<file path="config.mk">
export PLATFORM = asap7
export DESIGN_NAME = bram_mrport_1wport_clr
export DESIGN_NICKNAME = d
export VERILOG_FILES = /design/src/rtl/bram_pkg.sv /design/src/rtl/bram_read_port.sv /design/src/rtl/bram_mrport_1wport_clr.sv
export SDC_FILE = /design/constraint.sdc
export NUM_CORES = 2
export LEC_CHECK = 0
export ABC_CLOCK_PERIOD_IN_PS = 580
export BUFFER_PORTS_ARGS = -buffer_cell BUFx2_ASAP7_75t_R
export CAP_MARGIN = 20
export CORE_ASPECT_RATIO = 2
export CORE_MARGIN = 2
export CORE_UTILIZATION = 44
export CORNER = BC
export CTS_CLUSTER_DIAMETER = 40
export DETAILED_ROUTE_END_ITERATION = 7
export SLEW_MARGIN = 20
export SYNTH_ARGS = -nofsm -noshare
export SYNTH_HDL_FRONTEND = slang
export SYNTH_SLANG_ARGS = --single-unit
</file>
<file path="constraint.sdc">
# times in ps, capacitances in fF
create_clock -name CLK -period 580 [get_ports CLK]
set_clock_uncertainty 20 [all_clocks]
set_input_delay 116 -clock CLK [delete_from_list [all_inputs] [get_ports CLK]]
set_output_delay 116 -clock CLK [all_outputs]
set_load 5 [all_outputs]
</file>
<file path="src/rtl/bram_pkg.sv">
// Shared FSM type and index-width helper for the multi-read-port BRAM with hardware clear.
package bram_pkg;

    typedef enum logic {
        BRAM_CLEAR = 1'b0,
        BRAM_READY = 1'b1
    } bram_fsm_t;

    function automatic int BRAM_IDX_W(input int depth);
        return (depth > 1) ? $clog2(depth) : 1;
    endfunction

endpackage

</file>
<file path="src/rtl/bram_read_port.sv">
// One registered read port: stage-1 capture, optional stage-2 output register, valid pipeline.
// With BRAM_WR_FWD_EN defined, same-index write bytes are merged into the captured data.
module bram_read_port
    import bram_pkg::*;
#(
    parameter int WIDTH      = 32,
`ifdef BRAM_WR_FWD_EN
    parameter int IDX_W      = 6,
`endif
    parameter int OUTPUT_REG = 0
) (
    input  logic               clk_i,
    input  logic               rst_i,
    input  logic               ren_i,
    input  logic [WIDTH-1:0]   mem_rdata_i,
`ifdef BRAM_WR_FWD_EN
    input  logic [IDX_W-1:0]   rindex_i,
    input  logic [WIDTH/8-1:0] wen_byte_i,
    input  logic [IDX_W-1:0]   windex_i,
    input  logic [WIDTH-1:0]   wdata_i,
`endif
    output logic [WIDTH-1:0]   rdata_o,
    output logic               rvalid_o
);

    logic [WIDTH-1:0] cap_d;
    logic [WIDTH-1:0] s1_data_q;
    logic             s1_valid_q;

`ifdef BRAM_WR_FWD_EN
    logic hit_s;
    assign hit_s = (rindex_i == windex_i);

    // Write-first merge: enabled write bytes override the array output on an index hit
    always_comb begin
        cap_d = mem_rdata_i;
        for (int b = 0; b < WIDTH/8; b++) begin
            cap_d[b*8 +: 8] = (hit_s && wen_byte_i[b]) ? wdata_i[b*8 +: 8] : mem_rdata_i[b*8 +: 8];
        end
    end
`else
    assign cap_d = mem_rdata_i;
`endif

    // Stage 1: data loads only on an accepted read, valid follows the enable
    always_ff @(posedge clk_i or posedge rst_i) begin
        if (rst_i) begin
            s1_data_q  <= '0;
            s1_valid_q <= 1'b0;
        end else begin
            s1_valid_q <= ren_i;
            if (ren_i) begin
                s1_data_q <= cap_d;
            end
        end
    end

    generate
        if (OUTPUT_REG != 0) begin : g_oreg
            logic [WIDTH-1:0] s2_data_q;
            logic             s2_valid_q;

            // Stage 2: holds data when stage 1 is idle, valid drops
            always_ff @(posedge clk_i or posedge rst_i) begin
                if (rst_i) begin
                    s2_data_q  <= '0;
                    s2_valid_q <= 1'b0;
                end else begin
                    s2_valid_q <= s1_valid_q;
                    if (s1_valid_q) begin
                        s2_data_q <= s1_data_q;
                    end
                end
            end

            assign rdata_o  = s2_data_q;
            assign rvalid_o = s2_valid_q;
        end else begin : g_noreg
            assign rdata_o  = s1_data_q;
            assign rvalid_o = s1_valid_q;
        end
    endgenerate

endmodule

</file>
<file path="src/rtl/bram_mrport_1wport_clr.sv">
// Multi-read-port, byte-write BRAM with a zeroing sweep after reset or on clear_req.
// Optional macro BRAM_WR_FWD_EN selects write-first read-during-write (default read-first).
module bram_mrport_1wport_clr
    import bram_pkg::*;
#(
    parameter int    WIDTH      = 32,
    parameter int    DEPTH      = 64,
    parameter int    NUM_RPORTS = 2,
    parameter int    OUTPUT_REG = 0,
    parameter string INIT_FILE  = ""
) (
    input  logic                                          CLK,
    input  logic                                          RST,
    input  logic [NUM_RPORTS-1:0]                         ren,
    input  logic [NUM_RPORTS-1:0][BRAM_IDX_W(DEPTH)-1:0]  rindex,
    output logic [NUM_RPORTS-1:0][WIDTH-1:0]              rdata,
    output logic [NUM_RPORTS-1:0]                         rvalid,
    input  logic [WIDTH/8-1:0]                            wen_byte,
    input  logic [BRAM_IDX_W(DEPTH)-1:0]                  windex,
    input  logic [WIDTH-1:0]                              wdata,
    input  logic                                          clear_req,
    output logic                                          ready
);

    localparam int               IDX_W     = BRAM_IDX_W(DEPTH);
    localparam bit               USE_INIT  = (INIT_FILE != "");
    localparam bram_fsm_t        RST_STATE = USE_INIT ? BRAM_READY : BRAM_CLEAR;
    localparam logic [IDX_W-1:0] CNT_LAST  = IDX_W'(DEPTH - 1);

    logic [WIDTH-1:0]      mem_q [DEPTH];
    bram_fsm_t             state_q, state_d;
    logic [IDX_W-1:0]      cnt_q, cnt_d;
    logic                  ready_q, ready_d;
    logic [NUM_RPORTS-1:0] ren_s;
    logic [WIDTH/8-1:0]    wen_s;

    // Sweep counter and state sequencing
    always_comb begin
        state_d = state_q;
        cnt_d   = cnt_q;
        case (state_q)
            BRAM_CLEAR: begin
                if (cnt_q == CNT_LAST) begin
                    state_d = BRAM_READY;
                    cnt_d   = '0;
                end else begin
                    cnt_d   = cnt_q + IDX_W'(1);
                end
            end
            BRAM_READY: begin
                if (clear_req) begin
                    state_d = BRAM_CLEAR;
                    cnt_d   = '0;
                end else begin
                    state_d = BRAM_READY;
                end
            end
            default: begin
                state_d = RST_STATE;
                cnt_d   = '0;
            end
        endcase
        ready_d = (state_d == BRAM_READY);
    end

    // FSM, counter and ready registers
    always_ff @(posedge CLK or posedge RST) begin
        if (RST) begin
            state_q <= RST_STATE;
            cnt_q   <= '0;
            ready_q <= 1'b0;
        end else begin
            state_q <= state_d;
            cnt_q   <= cnt_d;
            ready_q <= ready_d;
        end
    end

    assign ready = ready_q;
    assign ren_s = ren & {NUM_RPORTS{ready_q}};
    assign wen_s = wen_byte & {(WIDTH/8){ready_q}};

    // Array write: the sweep owns the port while clearing; contents survive RST
    always_ff @(posedge CLK) begin
        if (state_q == BRAM_CLEAR) begin
            mem_q[cnt_q] <= '0;
        end else begin
            for (int b = 0; b < WIDTH/8; b++) begin
                if (wen_s[b]) begin
                    mem_q[windex][b*8 +: 8] <= wdata[b*8 +: 8];
                end
            end
        end
    end

    generate
        for (genvar p = 0; p < NUM_RPORTS; p++) begin : g_rport
            bram_read_port #(
                .WIDTH      (WIDTH),
`ifdef BRAM_WR_FWD_EN
                .IDX_W      (IDX_W),
`endif
                .OUTPUT_REG (OUTPUT_REG)
            ) u_rport (
                .clk_i       (CLK),
                .rst_i       (RST),
                .ren_i       (ren_s[p]),
                .mem_rdata_i (mem_q[rindex[p]]),
`ifdef BRAM_WR_FWD_EN
                .rindex_i    (rindex[p]),
                .wen_byte_i  (wen_s),
                .windex_i    (windex),
                .wdata_i     (wdata),
`endif
                .rdata_o     (rdata[p]),
                .rvalid_o    (rvalid[p])
            );
        end
    endgenerate

endmodule

</file>
Yosys cells after proc, flatten, opt, wreduce, memory -nomap -nowiden --
Memory sizes are Yosys's and may differ from the RTL's. A register that Yosys moved wholly into a read port is not among the register bits. Index checks and enable logic that the tools add are counted.
Operators by class: mux-type cells 22, reductions and logical operators 1, eq/ne operators 2, bitwise logic cells 3, add/sub/neg operators 1
Operators by type and width (count):
- 32-bit two-way mux | 1
- 32-bit OR reduction | 1
- 6-bit two-way mux | 3
- 1-bit two-way mux | 15
- 6-bit one-hot mux with 2 select lines | 1
- 6-bit by 1-bit adder with 6-bit output, second input constant | 1
- 6-bit == test, second input constant | 1
- 4-bit AND | 1
- 4-bit two-way mux | 1
- 2-bit AND | 1
- 2-bit != test, second input constant | 1
- 1-bit one-hot mux with 2 select lines | 1
- 1-bit inverter | 1
Storage, ports and cells: bits of input ports 59, output and inout bits 67, register bits after elaboration 9, RAM bits 2048, memories 1, logic and storage cells 34
Memories:
- mem_q | depth 64, width 32, rd ports 2, clocked after Yosys merged registers in 2, wr ports 1, RTL line bram_mrport_1wport_clr.sv:30 | logic [WIDTH-1:0] mem_q [DEPTH];

Depth between registers and ports, before layout --
word-level depth 6, gate-level depth with buffers 12, depth with buffers taken out 7

Hierarchy --
Synthesis repeated with hierarchy kept, for this count alone.
Unflattened totals: cells, all modules 14969, area total of the unflattened synthesis 1800.557 um^2
Modules (own cells, without submodules):
- bram_mrport_1wport_clr | cells an instance 14627, sequential area each 599.850 um^2, times used 1, area an instance 1754.922 um^2
- bram_read_port | cells an instance 171, sequential area each 12.510 um^2, times used 2, area an instance 22.818 um^2

Worst setup path after synthesis --
Ideal clock, no wire load.
kind input port to flip-flop, start point input port wen_byte[1], end point memory mem_q[3][31], buffers on the path 4, cell stages on the path 10, path slack 222.5 ps, setup time 15.1 ps, required time 544.9 ps, arrival 322.5 ps, cell sequence OR4x2 BUFx3 AND3x1 AO21x1 NAND2x1 BUFx2 OR3x1 BUFx3 BUFx3 OA21x2
On the way: word-level cells in the longest chain between the ends 6, elaborated cells on any way between the ends 8, those cells by class 6 x mux; 1 x bitwise; 1 x reduce/logical
Ends and longest elaborated chain:
- from (decl) | RTL line bram_mrport_1wport_clr.sv:18 | input logic [WIDTH/8-1:0] wen_byte,
- 4-bit AND * | RTL line bram_mrport_1wport_clr.sv:81 | assign wen_s = wen_byte & {(WIDTH/8){ready_q}};
- 1-bit two-way mux * | RTL line bram_mrport_1wport_clr.sv:89 | if (wen_s[b]) begin
- 1-bit two-way mux * | RTL line bram_mrport_1wport_clr.sv:85 | if (state_q == BRAM_CLEAR) begin
- 1-bit two-way mux (not written as such) * | RTL line bram_mrport_1wport_clr.sv:90 | mem_q[windex][b*8 +: 8] <= wdata[b*8 +: 8];
- 32-bit OR reduction (no line) *
- 32-bit two-way mux (no line), or another cell as far along
- to (decl) | RTL line bram_mrport_1wport_clr.sv:30
Every way passes the cells marked *; elsewhere a longest branch is shown, timed or not.

Worst setup path after layout --
start point register ready_q, in the netlist ready, end point memory mem_q[39][15]
On the way: word-level cells in the longest chain between the ends 6, elaborated cells on any way between the ends 18, those cells by class 16 x mux; 1 x bitwise; 1 x reduce/logical
Ends and longest elaborated chain:
- from (decl) | RTL line bram_mrport_1wport_clr.sv:33 | logic ready_q, ready_d;
- from (signal assigned) | RTL line bram_mrport_1wport_clr.sv:75 | ready_q <= ready_d;
- 4-bit AND | RTL line bram_mrport_1wport_clr.sv:81
- 1-bit two-way mux | RTL line bram_mrport_1wport_clr.sv:89
- 1-bit two-way mux | RTL line bram_mrport_1wport_clr.sv:85
- 1-bit two-way mux (not written as such) | RTL line bram_mrport_1wport_clr.sv:90
- 32-bit OR reduction (no line)
- 32-bit two-way mux (no line), or another cell as far along
Several ways; a longest one is shown, not always the timed one.

==> flow_metrics.tcl <==
set metrics [dict create \
    status "finished clean" \
    io_buffers 125 \
    synth_fa_ha_area_share_pct 0 \
    num_rows 334 \
    synth_comb_area_leader "compound AO/OA/AOI/OAI gates" \
    end_kind "flop" \
    relSlewSlack_pct 23.0 \
    clockBufferDepth 3 \
    cts_resized 0 \
    wl_um 63200 \
    required_ps 647 \
    place_area_um2 1760 \
    cts_buffers 96 \
    synth_seq_cells 2121 \
    cp-start-kind "flop" \
    worst_slew_pin_slew_ps 246 \
    m4_length_um 6390 \
    ios 126 \
    ant_nets 0 \
    clock_latency_ps 112 \
    gp_congestion 0.633 \
    grt_pass1_wl_um 84700 \
    grt_start_max_net_pins 76 \
    avgSynthCellArea_um2 0.118 \
    grt-ovfl-total 0 \
    worst-setup-path-type "reg2reg" \
    synthDistinctLibCells 41 \
    r2r.worst_path.cells 8 \
    synth_xor_area_share_pct 0.00891 \
    root_buffer "BUFx24" \
    die_h_um 94.5 \
    final_util_pct 44.5 \
    slew_viol_final 0 \
    final_common_cell "NAND2x1" \
    nFillCells 21300 \
    min_path_type "reg2reg" \
    seq_area_frac_synth_pct 34.7 \
    hold_depth 1 \
    drcViolationCount 0 \
    dp_slack_ps 66.8 \
    drive_gt1_share_pct 27.8 \
    holdWs_ps 21.8 \
    synth_compound_area_share_pct 28.7 \
    dr_wl_m3_um 34300 \
    drt-pass1-iter-count 5 \
    grt_pass1_vias 119000 \
    yosys_warnings 1 \
    fmax_ghz 2.05 \
    start_util_pct 44.2 \
    p_per_area_nw_per_um2 15700 \
    grtUsageTotal_pct 15.5 \
    finalCritPeriodShare_pct 84.1 \
    final_cell_area_um2 1810 \
    nets 14400 \
    cts_tree "built" \
    fp.dieW_um 49.2 \
    tns_ps 0 \
    cp_max_fo 36 \
    mostFrequentLayoutCells "NAND2x1, DFFHQNx1, OA211x2, AO21x1, INVx1" \
    drt-m2-wl_um 19200 \
    wire_per_inst_um 4.14 \
    rsz0062_at_grt "no" \
    cts.clk_slew.worst_paths_ps 36 \
    core-area_um2 4070 \
    postLayoutSetupSlackWorst_ps 92.4 \
    drtIter0Drc 3900 \
    synth_simple_gate_area_share_pct 26.4 \
    syn_area_um2 1800 \
    area_growth_pct 0.692 \
    finalHoldViolCount 0 \
    synthCells 15300 \
    drv_cap 0 \
    clock-sinks 2121 \
    cp_data_arrival_time_ps 554 \
    place_hpwl_um 42100 \
    vias_per_cell 9.39 \
    num_vias 144000 \
    leakage_nw 1160 \
    antenna_cells 0 \
    setup_violations 0 \
    ir_drop_mv 5.39 \
    htree_levels 3 \
    dieArea_um2 4650 \
    fin_crit_ps 488 \
]
metal layers:
metal	global-route usage (%)	part of all wire, %	up-vias
M1	-	-	50300
M2	29.8	30	82400
M3	36.4	54	9745
M4	2.97	10	1110
M5	5.04	5.2	18
M6	0	0.028	8
M7	0.0963	0.084	-
final timing paths:
path | startpoint | end | slack [ps]
worst min register to register | mem_q[37][0]$_DFFE_PP_ | mem_q[37][0]$_DFFE_PP_ | 22
min in group asynchronous | RST | g_rport[1].u_rport.rvalid_o$_DFF_PP0_ | 43
worst max-delay path | ready$_DFF_PP0_ | mem_q[39][15]$_DFFE_PP_ | 92
worst min-delay path | mem_q[37][0]$_DFFE_PP_ | mem_q[37][0]$_DFFE_PP_ | 22
max in group asynchronous | RST | g_rport[0].u_rport.rdata_o[19]$_DFFE_PP0P_ | 383
worst max register to register | ready$_DFF_PP0_ | mem_q[39][15]$_DFFE_PP_ | 92
stage by stage:
stage | power [mW] | instances
2_1_floorplan | 22.1 | 15400
3_3_place_gp | 23.6 | 15100
3_5_place_dp | 23.7 | 15100
4_1_cts | 28.4 | 15300
5_1_grt | 29.1 | 15300
6_report | 28.5 | 15300
report_power, final:
group	total, mW	switching, mW	internal (mW)
combinational	11.2	5.35	5.86
clock	4.83	2.06	2.77
sequential	12.5	2.48	9.99
flip-flops by register name, summed over array words and instances (netlist names):
| name | flops |
|---|---|
| cnt_q | 6 |
| g_rport.u_rport.rdata_o | 64 |
| g_rport.u_rport.rvalid_o | 2 |
| mem_q | 2048 |
| ready | 1 |
cells by family after synthesis:
logic type                Yosys count
xor gates and xnor gates            1
AOI/OAI and AO/OA                4957
and+or+nand+nor                  5336
DFF                              2121
buffers and inverters            2868
other                               1
critical path, cell delays in order (launching register included):
cell and delay [ps]:
DFFASRHQNx1 80, INVx2 48, BUFx6f 36, AND4x1 19, AO21x1 51, AND2x4 52
NAND2x1 73, NOR2x1 26, AOI21x1 13
cell type report:
class	instances	area (um^2)	area share [%]
repair buffers	578	58.6	3.23
tie cells	73	3.19	0.176
clock buffers	147	53.1	2.93
well taps	836	24.4	1.35
inverters	1207	53.1	2.93
multi-input cells	10300	993	54.8
flip-flops and latches	2121	625	34.5
clock inverters	28	2.45	0.135
Yosys cell counts, drive strengths merged:
cell type	count	area, um^2
OR3	549	48.0
XNOR2	1	0.160
OR4	179	18.3
AND4	215	21.9
AOI211	7	1.22
DFFASRHQN	73	27.7
AO221	52	7.58
OA33	33	4.81
OA211	2042	238
BUF	1661	130
OR2	55	4.81
OR5	32	3.73
OAI22	4	0.583
INV	1207	52.8
DFFHQN	2048	597
AO21	1747	153
NAND2	2570	225
NOR2	1191	104
OA222	1	0.175
NAND3	6	0.962
AO33	1	0.146
AOI21	34	3.97
AND2	65	6.79
TIEHI	1	0.0437
AO32	2	0.233
AND3	472	41.3
OA21	1008	103
OAI21	16	1.87
AND5	2	0.233
AO31	6	1.40
AOI221	3	0.612
OA221	1	0.233
repair_timing:
action	CTS	global route
endpoints found under the hold margin	33	0
setup buffers	0	0
hold buffers	15	0
(Power assumes the default switching activity.)
